**src/rtl/wb_rr_arbiter_pkg.sv**
```systemverilog
// -----------------------------------------------------------------------------
// wb_rr_arbiter_pkg
// Shared definitions for the i2d interconnect round-robin arbiter:
//   INTERCON_MASTER_NUM  - number of bus masters on the interconnect
//   WB_BUS_WIDTH         - Wishbone data bus width of the interconnect
//   DEFAULT_TIMEOUT      - default stalled-strobe cycles before the watchdog fires
//   DEFAULT_TO_WIDTH     - default watchdog counter width
//   arb_state_e          - IDLE / OWNED state encodings
//   idx_width()          - index width for a master count (never below 1 bit)
// -----------------------------------------------------------------------------
package wb_rr_arbiter_pkg;

    localparam int INTERCON_MASTER_NUM = 2;
    localparam int WB_BUS_WIDTH        = 32;
    localparam int DEFAULT_TIMEOUT     = 255;
    localparam int DEFAULT_TO_WIDTH    = 8;

    typedef enum logic {
        ARB_IDLE  = 1'b0,
        ARB_OWNED = 1'b1
    } arb_state_e;

    // A single master still needs a 1-bit owner index.
    function automatic int idx_width(input int n);
        return (n > 1) ? $clog2(n) : 1;
    endfunction

endpackage

```
**src/rtl/wb_rr_arbiter_if.sv**
```systemverilog
// -----------------------------------------------------------------------------
// wb_rr_arbiter_if
// Arbitration signals between the interconnect and the arbiter.
//   request[MASTER_NUM] - per-master cyc_o
//   stb, ack, err, rty  - granted master's strobe and slave terminations (muxed)
//   grant[MASTER_NUM]   - registered one-hot grant, zero when idle
//   busy                - any grant bit set
//   timeout_err         - one-cycle watchdog pulse
// Modports: slave = arbiter side, master = interconnect side.
// -----------------------------------------------------------------------------
interface wb_rr_arbiter_if
    import wb_rr_arbiter_pkg::*;
#(
    parameter int MASTER_NUM = INTERCON_MASTER_NUM
);
    logic [MASTER_NUM-1:0] request;
    logic                  stb;
    logic                  ack;
    logic                  err;
    logic                  rty;
    logic [MASTER_NUM-1:0] grant;
    logic                  busy;
    logic                  timeout_err;

    modport slave (
        input  request, stb, ack, err, rty,
        output grant, busy, timeout_err
    );

    modport master (
        output request, stb, ack, err, rty,
        input  grant, busy, timeout_err
    );
endinterface

```
**src/rtl/wb_arb_rr_pick.sv**
```systemverilog
// -----------------------------------------------------------------------------
// wb_arb_rr_pick
// Combinational rotating-priority picker. Search starts at owner+1 (mod
// MASTER_NUM) and the first set request bit wins.
//   request_i  - per-master requests
//   owner_i    - index of current / most recent grantee
//   pick_o     - one-hot winner (zero if no request)
//   pick_idx_o - index of the winner
//   any_o      - at least one request present
// -----------------------------------------------------------------------------
module wb_arb_rr_pick
    import wb_rr_arbiter_pkg::*;
#(
    parameter int MASTER_NUM = INTERCON_MASTER_NUM,
    parameter int IDX_W      = idx_width(MASTER_NUM)
) (
    input  logic [MASTER_NUM-1:0] request_i,
    input  logic [IDX_W-1:0]      owner_i,
    output logic [MASTER_NUM-1:0] pick_o,
    output logic [IDX_W-1:0]      pick_idx_o,
    output logic                  any_o
);
    localparam int                DW       = idx_width(2 * MASTER_NUM);
    localparam logic [IDX_W-1:0]  LAST_IDX = IDX_W'(MASTER_NUM - 1);

    // Requests repeated twice: reading MASTER_NUM bits from 'start' upwards
    // walks every master once in rotated order without a modulo per bit.
    logic [2*MASTER_NUM-1:0] dbl;
    logic [IDX_W-1:0]        start;
    int                      sum;

    always_comb begin
        // NOTE: every output gets a default before any branch so the block
        // cannot infer a latch when no request is set.
        pick_idx_o = '0;
        any_o      = 1'b0;
        sum        = 0;
        dbl        = {request_i, request_i};
        start      = (owner_i == LAST_IDX) ? '0 : owner_i + 1'b1;
        // Descending scan so the lowest rotated position is written last and wins.
        for (int i = MASTER_NUM - 1; i >= 0; i--) begin
            if (dbl[DW'(int'(start) + i)]) begin
                sum = int'(start) + i;
                if (sum >= MASTER_NUM) sum = sum - MASTER_NUM;
                pick_idx_o = IDX_W'(sum);
                any_o      = 1'b1;
            end
        end
        pick_o = any_o ? (MASTER_NUM'(1) << pick_idx_o) : '0;
    end

endmodule

```
**src/rtl/wb_rr_arbiter.sv**
```systemverilog
// -----------------------------------------------------------------------------
// wb_rr_arbiter
// Round-robin Wishbone bus arbiter with optional bus watchdog.
//   clk  - system clock, rising edge
//   rst  - synchronous active-low reset
//   bus  - wb_rr_arbiter_if.slave (request/stb/ack/err/rty in,
//          grant/busy/timeout_err out)
// Parameters: MASTER_NUM, TIMEOUT (1 .. 2^TO_WIDTH-1), TO_WIDTH.
// Build option: define WB_ARB_WATCHDOG_EN to implement the watchdog; otherwise
// timeout_err is tied low and stb/ack/err/rty are ignored.
// -----------------------------------------------------------------------------
module wb_rr_arbiter
    import wb_rr_arbiter_pkg::*;
#(
    parameter int MASTER_NUM = INTERCON_MASTER_NUM,
    parameter int TIMEOUT    = DEFAULT_TIMEOUT,
    parameter int TO_WIDTH   = DEFAULT_TO_WIDTH
) (
    input  logic             clk,
    input  logic             rst,
    wb_rr_arbiter_if.slave   bus
);
    localparam int               IDX_W    = idx_width(MASTER_NUM);
    localparam logic [IDX_W-1:0] LAST_IDX = IDX_W'(MASTER_NUM - 1);

    arb_state_e            state_q;
    logic [IDX_W-1:0]      owner_q;
    logic [MASTER_NUM-1:0] grant_q;

    logic [MASTER_NUM-1:0] pick;
    logic [IDX_W-1:0]      pick_idx;
    logic                  pick_any;
    logic                  owner_req;

    wb_arb_rr_pick #(
        .MASTER_NUM (MASTER_NUM),
        .IDX_W      (IDX_W)
    ) u_pick (
        .request_i  (bus.request),
        .owner_i    (owner_q),
        .pick_o     (pick),
        .pick_idx_o (pick_idx),
        .any_o      (pick_any)
    );

    assign owner_req = bus.request[owner_q];

    // Owner resets to the last master so master 0 wins the first arbitration.
    always_ff @(posedge clk) begin
        // NOTE: sequential state uses non-blocking assignments only, so every
        // register samples the pre-edge values regardless of statement order.
        if (!rst) begin
            state_q <= ARB_IDLE;
            owner_q <= LAST_IDX;
            grant_q <= '0;
        end else begin
            case (state_q)
                ARB_IDLE: begin
                    if (pick_any) begin
                        state_q <= ARB_OWNED;
                        owner_q <= pick_idx;
                        grant_q <= pick;
                    end
                end
                ARB_OWNED: begin
                    // Current owner is never preempted while it still requests.
                    if (!owner_req) begin
                        if (pick_any) begin
                            owner_q <= pick_idx;
                            grant_q <= pick;
                        end else begin
                            state_q <= ARB_IDLE;
                            grant_q <= '0;
                        end
                    end
                end
                default: begin
                    state_q <= ARB_IDLE;
                    grant_q <= '0;
                end
            endcase
        end
    end

    assign bus.grant = grant_q;
    assign bus.busy  = (state_q == ARB_OWNED);

`ifdef WB_ARB_WATCHDOG_EN
    localparam logic [TO_WIDTH-1:0] TO_LAST = TO_WIDTH'(TIMEOUT - 1);
    localparam logic [TO_WIDTH-1:0] TO_MAX  = TO_WIDTH'(TIMEOUT);

    logic [TO_WIDTH-1:0] to_cnt_q;
    logic                timeout_q;
    logic                handover;
    logic                stall_clear;

    assign handover    = (state_q == ARB_OWNED) && !owner_req && pick_any;
    assign stall_clear = (state_q == ARB_IDLE) || !bus.stb ||
                         bus.ack || bus.err || bus.rty || handover;

    always_ff @(posedge clk) begin
        if (!rst) begin
            to_cnt_q  <= '0;
            timeout_q <= 1'b0;
        end else begin
            timeout_q <= 1'b0;
            if (stall_clear) begin
                to_cnt_q <= '0;
            end else if (to_cnt_q == TO_LAST) begin
                // Fire and restart so a continuing stall repeats every TIMEOUT cycles.
                timeout_q <= 1'b1;
                to_cnt_q  <= '0;
            end else if (to_cnt_q != TO_MAX) begin
                to_cnt_q <= to_cnt_q + 1'b1;
            end
        end
    end

    assign bus.timeout_err = timeout_q;
`else
    logic unused_wd;
    assign unused_wd       = ^{bus.stb, bus.ack, bus.err, bus.rty};
    assign bus.timeout_err = 1'b0;
`endif

endmodule

```
**src/flat_wrapper.sv**
```systemverilog
// flat-port wrapper written by rule: the top's interface ports become plain ports
module wb_rr_arbiter_flat import wb_rr_arbiter_pkg::*;
#(
    parameter int MASTER_NUM = INTERCON_MASTER_NUM,
    parameter int TIMEOUT    = DEFAULT_TIMEOUT,
    parameter int TO_WIDTH   = DEFAULT_TO_WIDTH
)
  (clk, rst, bus_request, bus_stb, bus_ack, bus_err, bus_rty, bus_grant, bus_busy, bus_timeout_err);
  wb_rr_arbiter_if #(.MASTER_NUM(MASTER_NUM)) bus_i ();
  input  logic clk;
  input  logic rst;
  input wire logic [$bits(bus_i.request)-1:0] bus_request;
  input wire logic [$bits(bus_i.stb)-1:0] bus_stb;
  input wire logic [$bits(bus_i.ack)-1:0] bus_ack;
  input wire logic [$bits(bus_i.err)-1:0] bus_err;
  input wire logic [$bits(bus_i.rty)-1:0] bus_rty;
  output wire logic [$bits(bus_i.grant)-1:0] bus_grant;
  output wire logic [$bits(bus_i.busy)-1:0] bus_busy;
  output wire logic [$bits(bus_i.timeout_err)-1:0] bus_timeout_err;
  assign bus_i.request = bus_request;
  assign bus_i.stb = bus_stb;
  assign bus_i.ack = bus_ack;
  assign bus_i.err = bus_err;
  assign bus_i.rty = bus_rty;
  assign bus_grant = bus_i.grant;
  assign bus_busy = bus_i.busy;
  assign bus_timeout_err = bus_i.timeout_err;
  wb_rr_arbiter #(.MASTER_NUM(MASTER_NUM), .TIMEOUT(TIMEOUT), .TO_WIDTH(TO_WIDTH)) u_core (.clk(clk), .rst(rst), .bus(bus_i));
endmodule
```
**config.mk**
```make
export PLATFORM = ihp-sg13g2
export DESIGN_NAME = wb_rr_arbiter_flat
export DESIGN_NICKNAME = d
export VERILOG_FILES = /design/src/rtl/wb_rr_arbiter_pkg.sv /design/src/rtl/wb_rr_arbiter_if.sv /design/src/rtl/wb_arb_rr_pick.sv /design/src/rtl/wb_rr_arbiter.sv /design/src/flat_wrapper.sv
export SDC_FILE = /design/constraint.sdc
export NUM_CORES = 1
export LEC_CHECK = 0
export BUFFER_PORTS_ARGS = -buffer_cell sg13g2_buf_2
export CORE_AREA = 25 25 88 91
export CTS_CLUSTER_SIZE = 7
export DETAILED_ROUTE_END_ITERATION = 10
export DIE_AREA = 0 0 113 116
export SLEW_MARGIN = 20
export SYNTH_ARGS = -nofsm -noshare
export SYNTH_HDL_FRONTEND = slang
export SYNTH_SLANG_ARGS = --single-unit
```
**constraint.sdc**
```tcl
create_clock -name clk -period 0.8 [get_ports clk]
set_input_delay 0 -clock clk [delete_from_list [all_inputs] [get_ports clk]]
set_output_delay 0 -clock clk [all_outputs]
set_load 0.02 [all_outputs]
```
Word-level counts from Yosys, hierarchy flattened
Cells that the tools add are included.
{"block": "totals", "register_bits": 4, "output_inout_bits": 4}
{"block": "classes", "eq_ne": 2, "n_mux": 24, "n_addsub": 4, "bitwise_logic": 1, "reduce_logical": 1, "order_cmp": 5, "shifts": 1}
{"op": "1-bit 2-to-1 mux", "n": 17}
{"op": "2-bit 2-to-1 mux", "n": 3}
{"op": "2-bit by 4-bit < comparator with 1-bit output (second input constant)", "n": 1}
{"op": "1-bit one-hot mux with 2 select lines", "n": 2}
{"op": "2-bit one-hot mux with 2 select lines", "n": 1}
{"op": "1-bit by 3-bit < comparator with 1-bit output (second input constant)", "n": 1}
{"op": "1-bit by 1-bit adder with 2-bit output (second input constant)", "n": 1}
{"op": "1-bit binary-select mux with 2-bit select", "n": 1}
{"op": "1-bit by 2-bit greater-or-equal comparator with 1-bit output (second input constant)", "n": 1}
{"op": "2-bit greater-or-equal comparator (second input constant)", "n": 1}
{"op": "1-bit by 2-bit < comparator with 1-bit output (second input constant)", "n": 1}
{"op": "2-bit by 1-bit != test with 1-bit output (second input constant)", "n": 1}
{"op": "2-bit != test (second input constant)", "n": 1}
{"op": "2-bit AND reduction", "n": 1}
{"op": "1-bit by 1-bit << shifter with 2-bit output (first input constant)", "n": 1}
{"op": "1-bit subtractor (second input constant)", "n": 2}
{"op": "1-bit adder (second input constant)", "n": 1}
{"op": "1-bit NOT", "n": 1}

Depth between registers and ports, before layout
Gate-level depths: netlist of run 1.
{"block": "depth", "word_depth": 12, "ltp_mapped": 4, "depth_no_buf": 4}

Modules after synthesis
A second synthesis of run 1 with hierarchy kept.
{"block": "unflattened", "cells_unflattened": 36, "hier_area_um2": 491.7}
{"mod": "wb_rr_arbiter", "cells_per_inst": 30, "area_per_inst_um2": 442.7, "instances": 1, "seq_area_each_um2": 196.0}
{"mod": "wb_arb_rr_pick", "cells_per_inst": 6, "area_per_inst_um2": 49.0, "instances": 1, "seq_area_each_um2": 0.0}

Worst setup path before layout of run 1
No wires, ideal clock.
{"block": "synth_timing", "path_type": "reg2reg", "startpoint": "register u_core.state_q (netlist: u_core.bus.busy)", "endpoint": "register u_core.grant_q[0] (netlist: u_core.bus.grant[0])", "period_less_slack_ns": 0.716, "arrival_ns": 0.597, "required_ns": 0.682, "path_stages_with_launch": 5, "n_path_buf": 0, "setup_slack_ns": 0.084, "path_cell_list": "dfrbpq_1 nand2_1 a21o_1 a22oi_1 nor2b_1"}
{"block": "synth_between", "elab_chain_len": 3, "word_cells_on_any_way": 5}
{"element": "from (decl)", "line": "wb_rr_arbiter.sv:26", "rtl": "arb_state_e state_q;"}
{"element": "from (signal assigned)", "line": "wb_rr_arbiter.sv:53", "rtl": "state_q <= ARB_IDLE;"}
{"element": "from (signal assigned)", "line": "wb_rr_arbiter.sv:60", "rtl": "state_q <= ARB_OWNED;"}
{"element": "from (signal assigned)", "line": "wb_rr_arbiter.sv:72", "rtl": "state_q <= ARB_IDLE;"}
{"element": "1-bit NOT", "line": "wb_rr_arbiter.sv:57", "rtl": "case (state_q)"}
{"element": "2-bit by 1-bit != test with 1-bit output (no source line)"}
{"element": "2-bit AND reduction (no source line)"}
{"element": "to (signal assigned)", "line": "wb_rr_arbiter.sv:62", "rtl": "grant_q <= pick;"}
{"element": "to (signal assigned)", "line": "wb_rr_arbiter.sv:70", "rtl": "grant_q <= pick;"}
{"element": "to (decl)", "line": "wb_rr_arbiter.sv:28", "rtl": "logic [MASTER_NUM-1:0] grant_q;"}
Parallel ways exist; a longest one is shown, timed or not.
A chain may end at the register's enable or synchronous reset.

Worst setup path after layout of run 1
{"block": "layout_timing", "startpoint": "register u_core.owner_q", "endpoint": "register u_core.grant_q[0] (netlist: u_core.bus.grant[0])"}
{"block": "layout_between", "elab_chain_len": 12, "word_cells_on_any_way": 28}
{"element": "from (decl)", "line": "wb_rr_arbiter.sv:27", "rtl": "logic [IDX_W-1:0] owner_q;"}
{"element": "from (signal assigned)", "line": "wb_rr_arbiter.sv:61", "rtl": "owner_q <= pick_idx;"}
{"element": "from (signal assigned)", "line": "wb_rr_arbiter.sv:69", "rtl": "owner_q <= pick_idx;"}
{"element": "1-bit adder", "line": "wb_arb_rr_pick.sv:39", "rtl": "start = (owner_i == LAST_IDX) ? '0 : owner_i + 1'b1;"}
{"element": "1-bit 2-to-1 mux", "line": "wb_arb_rr_pick.sv:39"}
{"element": "1-bit by 1-bit adder with 2-bit output", "line": "wb_arb_rr_pick.sv:42, wb_arb_rr_pick.sv:43"}
{"element": "1-bit binary-select mux with 2-bit select", "line": "wb_arb_rr_pick.sv:42", "rtl": "if (dbl[DW'(int'(start) + i)]) begin"}
{"element": "1-bit 2-to-1 mux (not written as such) (2 in a row)", "line": "wb_arb_rr_pick.sv:42"}
{"element": "1-bit 2-to-1 mux (2 in a row)", "line": "wb_arb_rr_pick.sv:42"}
{"element": "1-bit by 1-bit << shifter with 2-bit output", "line": "wb_arb_rr_pick.sv:49", "rtl": "pick_o = any_o ? (MASTER_NUM'(1) << pick_idx_o) : '0;"}
{"element": "2-bit 2-to-1 mux", "line": "wb_rr_arbiter.sv:68", "rtl": "if (pick_any) begin"}
{"element": "2-bit 2-to-1 mux", "line": "wb_rr_arbiter.sv:67", "rtl": "if (!owner_req) begin"}
{"element": "2-bit one-hot mux with 2 select lines", "line": "wb_rr_arbiter.sv:57"}
Parallel ways exist; a longest one is shown, timed or not. The select of a mux whose other input is x is not followed.

==> metrics list, run 1 <==
* Number of setup buffers added after CTS: 0
- Slowest stage delay, CP: between 0.2 and 0.25 ns
- Max-cap violations in this run came to 0.
* Core Util, Final: 13.2%
* Placeable core area: 4010 sq um
- Top-Level Pins: 12
* Final Slew Violations: 0
* Gate count of the mapped netlist: 29
* Logic depth of the worst setup path including buffers: 4
* Power Density: around 900 nW/um^2
- Buffers and inverters on the worst path: 0
- The largest individual stage delay along the critical path comes from the cell sg13g2_dfrbpq_1.
- Placed insts: 38
* TritonCTS clock tree: done
- Summed over all nets, wire length on Metal3 after detailed routing comes to about 440 um.
- Peak ir drop on the vdd network: 0.00155 V
- The detailed router put a total of 413 um of wire on Metal2.
- Counting instances, the worst hold path has a depth of 2.
* Final #Nets: ~50
* Max-fanout violation count: 0
* Number of buffers created by CTS: 3
- At the worst endpoint, the required time is 0.82 ns.
- At the worst endpoint, the arrival time is 0.71 ns.
- For this block, the routed nets add up to ~860 um of wire.
- After routing the design area is 528 sq um.
- In the final layout, the multi-input gates occupy 194 sq um.
- Worst relative slew slack: 96.0%
- Run status: finished clean
- Global routing finished with a remaining overflow of 0.
- Final setup skew: 0.00119 ns
* Clock Sinks: 4
- Setup repair after global routing left no endpoint under its margin.
- Final weighted congestion of routability-driven global placement: 0.488
- The worst setup path is captured at a flop.
* Final-layout fill cell count: 308
* Mapped Avg Cell Area: 14.6 sq um
* Wire per inst: 21.0 um
* Flip-flop and latch count after synthesis: 4
- Initial core utilization: 10.5%
- Port Buffer Count: 6
* Critical path cell sequence: a21o_1 -> a21o_1 -> a22oi_1 -> nor2b_1
* Yosys warning total: 1
* Synthesis-to-finish area growth: 24.9%
- The first global-routing pass estimated approximately 1.4 mm of wire.
* Highest attainable clock frequency: 1450 MHz
* Routed Antenna Nets: 0
- After detailed routing, the number of remaining DRC violations is 0.
- Subtracting the final worst setup slack from the clock period gives 0.689 ns.
- CTS hold repair buffers: 0
- Via count: 211
* Syn Std Cell Area: between 400 and 500 sq um
* Uppermost routed layer: Metal4
* Number of distinct library cells after synthesis: 17
- Die Span Y: 116 um
- Depth of the worst register-to-register path: 4
- Post-synthesis sequential area ratio: between 40% and 50%
* Site row count: 17
- The routed design uses around 8 um of Metal4 wire.
- Final cycle utilization of the critical path: 86.2%
- Highest net fanout along the worst path: 6
- The number of antenna violations at the first check in global routing came to 0.
* Number of global-route vias before repair: 219
- The first detailed-routing pass took 2 iterations.
- Overall routing resource usage: roughly 1.1%
- H-tree levels: 1
- Cell seen most often among critical-path stages: sg13g2_a21o_1
* Maximum number of pins on one net before global-route repair: 9
* CTS Root Cell: sg13g2_buf_2
- The first routing iteration left 22 violations.
- Insertion delay to the later sink of the worst-skew pair: 0.14 ns
* # resized after CTS: 0
* Crit-path leading delay family: compound AO/OA/AOI/OAI gates
- STA classifies the critical path startpoint as a flop.
- TAP cells: 0
- Maximum buffer depth of the clock tree: 2
- FF/Latch Area: 198 sq um
* Vias per std cell: 5.15
* Number of setup violations in the final report: 0
- Critical Setup Path Class: flop to flop
* Final std cells w/o fill: 41
- Hold Vio Cnt, Final: 0
- Proportion of layout cells with a drive suffix above 1: around a quarter
- Hold is met by approximately 0.022 ns.
- Standby leakage power: 218 nW
- After routing, the total negative slack on setup checks comes to 0 ns.
- The repair_antennas step left the layout with diodes totalling 0.
- Class of the worst hold path: input pin to flop
* Width of the die: ~110 um
- The die covers 13100 sq um.
- After clock tree synthesis, the clock-pin slew on the worst setup and hold paths is 0.03 ns.
* Instance area after placement: 499 sq um
* Measured slew at the worst slew-check pin: 0.101 ns
## placed cells by master (no fill, tap or decap)
master and n:
sg13g2_buf_1 1, sg13g2_nor2_1 1, sg13g2_tiehi 4, sg13g2_inv_1 2, sg13g2_or2_1 1, sg13g2_nand3b_1 1, sg13g2_dfrbpq_2 1, sg13g2_nor2b_1 2
sg13g2_nand2b_1 1, sg13g2_and2_1 1, sg13g2_a21oi_1 2, sg13g2_buf_2 9, sg13g2_o21ai_1 3, sg13g2_a21o_1 3, sg13g2_tielo 1, sg13g2_nand3_1 1
sg13g2_dfrbpq_1 3, sg13g2_a22oi_1 2, sg13g2_nand2_1 2
## routing by layer
| metal | track usage, % | vias to the layer above |
|---|---|---|
| Metal5 | 0 | - |
| Metal2 | 2.43 | 88 |
| Metal4 | 0 | 0 |
| Metal3 | 2.02 | 4 |
| Metal1 | - | 119 |
## report_power, final
part	switching (W)	total, W	internal (W)
combinational	0.0000327	0.0000607	0.0000280
sequential	0.00000845	0.000292	0.000284
clock	0.0000475	0.000121	0.0000730
total	0.0000886	0.000473	0.000385
## through the flow
stage / setup slack [ns] / total power, W
after floorplan: 0.0845 / 0.000329
after global placement: 0.109 / 0.000353
after detailed placement: 0.0868 / 0.000354
after CTS: 0.0712 / 0.000478
after global routing: 0.0470 / 0.000509
final: 0.111 / 0.000473
## path summary, 6_finish.rpt
kind	from	endpoint	slack, ns
worst max-delay path	u_core.owner_q	u_core.bus.grant[0]	0.11
worst min-delay path	rst	u_core.owner_q	0.02
worst max register to register	u_core.owner_q	u_core.bus.grant[0]	0.11
worst min register to register	u_core.bus.grant[0]	u_core.bus.grant[0]	0.32
## cells in the mapped netlist
master,n,area share [%]
sg13g2_tiehi,1,1.7
sg13g2_inv_1,2,2.6
sg13g2_nor2b_1,2,4.3
sg13g2_a21oi_1,2,4.3
sg13g2_and2_1,1,2.1
sg13g2_dfrbpq_1,4,46
sg13g2_tielo,1,1.7
sg13g2_nand3_1,1,2.1
sg13g2_nand3b_1,1,3.0
sg13g2_nand2b_1,1,2.1
sg13g2_or2_1,1,2.1
sg13g2_a22oi_1,2,5.1
sg13g2_a21o_1,3,9.0
sg13g2_nand2_1,2,3.4
sg13g2_o21ai_1,3,6.4
sg13g2_nor2_1,1,1.7
sg13g2_buf_1,1,1.7
## area by class of cell
class	instances	share of cell area, %
clock buffers	3	5.15
tie cells	5	6.87
repair buffers	7	11.7
inverters	2	2.06
multi-input cells	20	36.8
flip-flops and latches	4	37.5
## sequential cells by signal, summed over array words and instances, names as in the netlist
name              count
u_core.bus.busy       1
u_core.bus.grant      2
u_core.owner_q        1
## logic make-up after synthesis
family / after synthesis / share of synthesized area [%]
AOI/OAI and AO/OA: 10 / 24.9
buffers and inverters: 3 / 4.29
DFF: 4 / 46.4
other: 2 / 3.43
and+or+nand+nor: 10 / 21.0
No activity file was read; power rests on OpenSTA's default activity.
==> run 2, diff against run 1 <==
clock period = 0.85 ns   (was 0.8 ns; I/O delays follow)
==> run 2 against run 1 <==
  * Clock power shrank 5%
  * Routed wire length grew 3.5%
  * Worst hold slack gained 0.0022 ns
  * Sequential cell count is the same
  * Final area shrank 0.34%
  * Sequential power shrank 7%
  * Critical path type unchanged
==> metrics list, run 2 (synthesis results as in run 1) <==
* Final Slew Violations: 0 (unchanged)
* Max-cap violations: 0 (unchanged)
* Top-Level Pins: 12 (unchanged)
* Port Buffer Count: 6 (unchanged)
- Clock Sinks: 4 (unchanged)
- The row count is 17 (unchanged).
- Power spent charging and discharging nets: 0.0000856 W (-3.4%)
- Critical Setup Path Class: flop to flop
- Register-to-Register Setup Slack: 0.12 ns (about the same)
* Insertion delay to the later sink of the worst-skew pair: 0.14 ns (about the same)
- The total cell area at the placement stage came to 499 sq um (unchanged).
* Detailed-router iteration count before antenna repair: 3 (+1)
* Number of setup buffers added after CTS: 0 (unchanged)
- Final cycle utilization of the critical path: 85.4% (-0.78 points)
- Proportion of layout cells with a drive suffix above 1: 22.0% (-2.4 points)
- The run finished with clean final reports.
* DRC violation count after routing: 0 (unchanged)
- The slowest stage of the critical path belongs to the cell sg13g2_dfrbpq_1.
* Clock slew at reported path FFs: 0.03 ns (about the same)
- Final-layout fill cell count: 309 (+0.32%)
- Seq pwr share: 61.3% (-0.4 points)
- Worst hold slack: 0.0245 ns (+0.00220 ns)
- Setup repair after global routing left no endpoint under its margin.
* Standby leakage power: 217 nW (-0.39%)
* Max-fanout violation count: 0 (unchanged)
* Peak ir drop on the vdd network: 0.00210 V (+35%)
* CP Capture Type: flop
- The deepest clock path buffer count was 2 (unchanged).
* Wire length of the first global-routing pass: 1.45 mm (+6.9%)
- The worst hold path begins at rst.
- Core Util, Final: 13.1% (-0.045 points)
- Measured slew at the worst slew-check pin: 0.120 ns (+0.0192 ns)
- The number of buffers inserted for hold repair after clock tree synthesis was 0 (unchanged).
- The cell depth of the worst min-delay path came to 2 (unchanged).
- The vertical extent of the die came to 116 um (unchanged).
- The net total in the final layout was 51 (unchanged).
- The hold violation total from the final report came to 0 (unchanged).
- The combinational cell fraction of total power is 12.9% (about the same).
- The worst register-to-register path ends at u_core.bus.grant[1].
- Highest attainable clock frequency: 1380 MHz (-5.0%)
- Wire per inst: 21.8 um (+3.5%)
* Antenna violations before repair: 0 (unchanged)
- The placer's final routability congestion estimate came to 0.488 (about the same).
- FF/Latch Area: 196 sq um (-0.92%)
- Depth of the worst register-to-register path: 5 (+1)
* Crit-path leading delay family: flip-flops
- The critical path data required time came to 0.87 ns (+0.05 ns).
* Number of buffers created by CTS: 3 (unchanged)
* Global-route congestion overflow total: 0 (unchanged)
- The portion of total power attributed to the clock network was 25.8% (+0.3 points).
- Combined area of the multi-input logic cells: 194 sq um (unchanged)
- Routed wire length: 893 um (+3.5%)
- The setup TNS was 0 ns (unchanged).
- The area of the core was 4010 sq um (unchanged).
- The largest fanout on the critical path is 8 (+2).
- Initial core utilization: 10.5% (unchanged)
- CTS Root Cell: sg13g2_buf_2
* Class of the worst hold path: input pin to flop
- The worst setup path is launched from a flop.
- The largest clock skew in the final design is 0.000218 ns (-0.000970 ns).
- Maximum number of pins on one net before global-route repair: 9 (unchanged)
* Via count: 209 (-0.95%)
- TAP cells: 0 (unchanged)
- Internal cell power: 0.000361 W (-6.2%)
- Vias per std cell: 5.10 (-0.95%)
- The headroom to the max-slew limit is 95.2% (-0.77 points).
- The post-route cell area came to 526 sq um (-0.34%).
- Number of setup violations in the final report: 0 (unchanged)
- The total routing resource utilization after global routing was 1.16% (+0.055 points).
* Largest register FFs: 2 (unchanged)
- The initial detailed-routing violation count came to 32 (+45%).
* Die outline area: 13100 sq um (unchanged)
- Most common cell after layout, fill and taps aside: sg13g2_buf_2
- The number of inserted diodes came to 0 (unchanged).
- The path with the worst hold slack has its endpoint at u_core.owner_q.
- The number of H-tree levels is 1 (unchanged).
- Crit Reg-Reg Startpoint: u_core.bus.busy
- The power per unit of standard cell area is 848 nW/um^2 (-5.4%).
- TritonCTS clock tree: done
- Slowest stage delay, CP: 0.24 ns (about the same)
- From synthesis to final layout, the design area changed by 24.5%.
- # resized after CTS: 0 (unchanged)
- The number of global-route vias before repair came to 208 (-5.0%).
* Switching fraction of total power: 19.2% (+0.45 points)
- In the layout the commonest cells are sg13g2_buf_2, sg13g2_dfrbpq_1, sg13g2_tiehi.
- Routed Antenna Nets: 0 (unchanged)
- The sum of buffers and inverters on the critical path was 1 (+1).
- The horizontal extent of the die came to 113 um (unchanged).
- The time the worst path needs with I/O delays and setup was 0.726 ns (+0.0365 ns).
* Worst EP arrival: 0.74 ns (+0.03 ns)
- Critical path cell sequence: buf_1 -> nand3b_1 -> nand3_1 -> a22oi_1 -> nor2b_1
[run 2: changes by cell type in the layout (fill, tap and decap cells not counted)]
cell and change:
sg13g2_dfrbpq_1 +1, sg13g2_dfrbpq_2 -1
[run 2: how the worst max path moves through the flow]
stage | start | end | slack, ns | cells past startpoint
2_1_floorplan | u_core.bus.busy | u_core.bus.grant[0] | 0.13 | 4
3_5_place_dp | u_core.bus.busy | u_core.bus.grant[1] | 0.13 | 5
5_1_grt | u_core.bus.busy | u_core.bus.grant[1] | 0.04 | 5
6_report | u_core.bus.busy | u_core.bus.grant[1] | 0.12 | 5
4_1_cts | u_core.bus.busy | u_core.bus.grant[1] | 0.12 | 5
3_3_place_gp | u_core.bus.busy | u_core.bus.grant[1] | 0.14 | 5
[run 2: stage by stage]
stage,setup slack [ns],total power [W],instances
6_report,0.124,0.000446,41
5_1_grt,0.0352,0.000478,41
4_1_cts,0.117,0.000451,41
3_5_place_dp,0.127,0.000334,38
3_3_place_gp,0.139,0.000332,38
2_1_floorplan,0.134,0.000310,32
[run 2: metal layers]
layer / track usage, % / wire, um / vias up
Metal5: 0 / 0 / -
Metal4: 0 / 3 / 0
Metal3: 1.99 / 469 / 2
Metal2: 2.71 / 419 / 88
Metal1: - / - / 119
[run 2: worst reg2reg max path, delay by kind of cell, from the launching register on]
kind                   cells  stage delay (ns)
AO/OA/AOI/OAI              1             0.07
buffers and inverters      1             0.11
AND/OR/NAND/NOR            3             0.19
flip-flops                 1             0.24
[run 2: power groups by stage]
stage | Clock, W | Sequential (W) | Combinational, W
4_1_cts | 0.000119 | 0.000274 | 0.0000586
2_1_floorplan | 0 | 0.000280 | 0.0000300
5_1_grt | 0.000136 | 0.000275 | 0.0000664
3_5_place_dp | 0 | 0.000276 | 0.0000582
3_3_place_gp | 0 | 0.000275 | 0.0000570
6_report | 0.000115 | 0.000273 | 0.0000578
[run 2: cell type report]
| cell class | count | share of cell area, % |
|---|---|---|
| inverters | 2 | 2.07 |
| clock buffers | 3 | 5.17 |
| repair buffers | 7 | 11.7 |
| tie cells | 5 | 6.90 |
| flip-flops and latches | 4 | 37.2 |
| multi-input cells | 20 | 36.9 |
==> run 3, diff against run 2 <==
SYNTH_HIERARCHICAL = 1   (was unset)
==> run 3 against run 2 <==
  * Register-to-register slack got worse by 0.02 ns
  * Sequential power up 3%
  * Combinational power is 21% higher
  * Synthesized cell count up 24%
  * Global-route usage shrank 0.078 points
  * Clock skew rose by 0.00087 ns
  * Clock power grew 3%
  * Sequential share of layout area fell by 3.9 points
  * Critical path type unchanged
==> metrics list, run 3 <==
* Placeable core area: 4010 sq um (unchanged)
- H-tree levels: 1 (unchanged)
- TritonCTS built the clock tree.
- Yosys warning total: 5 (+4)
- The smallest hold slack was 0.0496 ns (+0.0251 ns).
* Die outline area: 13100 sq um (unchanged)
- Library cell occupying the most area in the post-synthesis netlist: sg13g2_dfrbpq_1
* Final weighted congestion of routability-driven global placement: 0.470 (-3.8%)
- Largest register FFs: 2 (unchanged)
* CTS hold repair buffers: 0 (unchanged)
- Final setup skew: 0.00109 ns (+0.000868 ns)
- Measured slew at the worst slew-check pin: 0.137 ns (+0.0165 ns)
* Number of buffers created by CTS: 3 (unchanged)
- The total Metal4 wirelength after detailed routing is 9 um (+200%).
* Number of global-route vias before repair: 260 (+25%)
* Clock Sinks: 4 (unchanged)
- Syn Std Cell Area: 492 sq um (+16%)
- The initial standard-cell utilization of the core is 12.3% (+1.7 points).
- The aggregate global routing overflow was 0 (unchanged).
- Sum of routed wire segments on Metal2: 532 um (+27%)
* Antenna diode count: 0 (unchanged)
- Endpoint of the worst setup timing path: u_core/bus.grant[0]
- The library cell used most frequently in the layout, excluding fill and tap cells, is sg13g2_buf_2.
* Critical R2R Capture: u_core/bus.grant[0]
- The number of routed nets with antenna violations was 0 (unchanged).
- Total negative slack: 0 ns (unchanged)
- The share of post-route cells with drive strength above 1 was 21.3% (-0.67 points).
- The clock insertion delay at the later pin of the skew report is 0.14 ns (about the same).
- The number of design rule violations left after detail routing came to 0 (unchanged).
* Max-cap violations: 0 (unchanged)
- The power per unit of standard cell area was 800 nW/um^2 (-5.7%).
- The most critical setup path has its startpoint at u_core/owner_q.
- Final #Nets: 57 (+12%)
- In the layout the commonest cells are sg13g2_buf_2, sg13g2_nand3_1, sg13g2_nand4_1, sg13g2_dfrbpq_1, sg13g2_tiehi.
- The number of antenna violations at the first check in global routing is 0 (unchanged).
- Clock slew at reported path FFs: 0.03 ns (about the same)
* Endpoint required time on the critical path: 0.87 ns (about the same)
- Number of design-rule violations left by the first detailed-router iteration: 8 (-75%)
- The total of flip-flops plus latches after synthesis was 4 (unchanged).
- The maximum operating frequency is 1340 MHz (-2.6%).
- The setup path with the least slack is of type flop to flop.
* TAP cells: 0 (unchanged)
- Width of the die: 113 um (unchanged)
- Hold Vio Cnt, Final: 0 (unchanged)
* Gate count of the mapped netlist: 36 (+24%)
- The count of cells along the worst register-to-register path is 5 (unchanged).
- After synthesis, the most frequently instantiated cells are sg13g2_nand3_1, sg13g2_dfrbpq_1, sg13g2_nand4_1, sg13g2_nor2b_1, sg13g2_or2_1.
- Most common cell in the synthesized netlist: sg13g2_nand3_1
* Overall routing resource usage: 1.08% (-0.078 points)
* Unrepaired setup endpoints after global routing: false
* Routed Metal3 length: 401 um (-14%)
- Number of setup violations in the final report: 0 (unchanged)
- The maximum number of pins on one net before global-route repair is 9 (unchanged).
- The vias after detailed routing was 250 (+20%).
- The deepest clock path buffer count is 2 (unchanged).
* Post-DP HPWL: about 770 um
* # resized after CTS: 0 (unchanged)
* Highest net fanout along the worst path: 4 (-4)
* Standby leakage power: 214 nW (-1.1%)
* Site row count: 17 (unchanged)
- The headroom to the max-slew limit is 94.5% (-0.66 points).
- Crit Reg-Reg Startpoint: u_core/owner_q
- Startpoint type of the worst setup path: flop
* Peak ir drop on the vdd network: 0.00636 V (+200%)
* Class of the worst hold path: input pin to flop
- Top-Level Pins: 12 (unchanged)
- Synthesis-to-finish area growth: 19.6%
* Share of Yosys cell area claimed by the top area cell type: 39.9% (-6.5 points)
- The max-fanout violation count is 0 (unchanged).
* Run status: finished clean
- The wire length per cell after detailed routing was 20.1 um (-7.9%).
* Wire length of the first global-routing pass: 1.46 mm (+0.97%)
- Number of distinct library cells after synthesis: 16 (-1)
- Yosys attributes the largest share of cell area to sg13g2_dfrbpq_1, sg13g2_nand3_1, sg13g2_nand4_1.
- The overall routed net length was 943 um (+5.6%).
- Final cycle utilization of the critical path: 87.7% (+2.3 points)
* Worst EP arrival: 0.76 ns (+0.02 ns)
- The post-synthesis area per instance came to 13.7 sq um (-6.3%).
* Post-synthesis sequential area ratio: 39.9% (-6.5 points)
* CP Capture Type: flop
- The time the worst path needs with I/O delays and setup was 0.745 ns (+0.0197 ns).
- Final Slew Violations: 0 (unchanged)
- The number of buffers added on ports was 6 (unchanged).
- Vias per std cell: 5.32 (+4.3%)
- The number of setup buffers added after CTS was 0 (unchanged).
- CTS placed an instance of sg13g2_buf_2 at the clock tree root.
* Die Span Y: 116 um (unchanged)
* Detailed-router iteration count before antenna repair: 3 (unchanged)
* Most used DFF post-synth: sg13g2_dfrbpq_1
- Register-to-Register Setup Slack: 0.10 ns (-0.02 ns)
run 3: worst min path at each step:
stage	start	to	slack [ns]	cells after the start
3_5_place_dp	rst	u_core/bus.busy	0.19	2
4_1_cts	rst	u_core/bus.busy	0.04	2
5_1_grt	rst	u_core/bus.busy	0.04	2
2_1_floorplan	rst	u_core/owner_q	0.08	1
3_3_place_gp	rst	u_core/bus.busy	0.19	2
6_report	rst	u_core/bus.busy	0.05	2
run 3: metrics by stage:
step	total power, W	util, %	area (sq um)	std cells	worst slack [ns]
after CTS	0.000476	14.7	588	47	0.105
after global placement	0.000353	14.0	561	44	0.128
after floorplan	0.000328	-	513	39	0.163
after global routing	0.000496	14.7	588	47	0.0522
after detailed placement	0.000355	14.0	561	44	0.117
final	0.000470	14.7	588	47	0.105
run 3: layout make-up:
cell class | instances | area, sq um
clock buffers | 3 | 27.2
fillers | 304 | 3420
inverters | 2 | 10.9
multi-input cells | 26 | 256
flip-flops and latches | 4 | 196
tie cells | 5 | 36.3
repair buffers | 7 | 61.7
run 3: critical path, cell delays in order, from the launching register on:
cell	delay (ns)
sg13g2_dfrbpq_1	0.21
sg13g2_nand2b_1	0.09
sg13g2_and2_1	0.10
sg13g2_nand3_1	0.08
sg13g2_or2_1	0.11
sg13g2_nand4_1	0.04
run 3: cell families (layout without fill, tap and decap cells):
family,count (synthesis),count (layout),share of synthesized area [%]
AO/OA/AOI/OAI,4,4,8.12
buffers and inverters,4,12,5.17
flip-flops,4,4,39.9
multiplexers,1,1,4.06
other,2,5,2.95
AND/OR/NAND/NOR,21,21,39.9
run 3: where the power goes:
| part | switching, W | internal, W |
|---|---|---|
| combinational | 0.0000388 | 0.0000312 |
| sequential | 0.0000104 | 0.000271 |
| clock | 0.0000498 | 0.0000689 |
| total | 0.0000990 | 0.000371 |
run 3: layer usage:
metal / global-route usage [%] / share of wire (%) / up-vias
Metal1: - / - / 143
Metal3: 1.93 / 43 / 4
Metal5: 0 / 0 / -
Metal2: 2.43 / 56 / 103
Metal4: 0 / 0.95 / 0
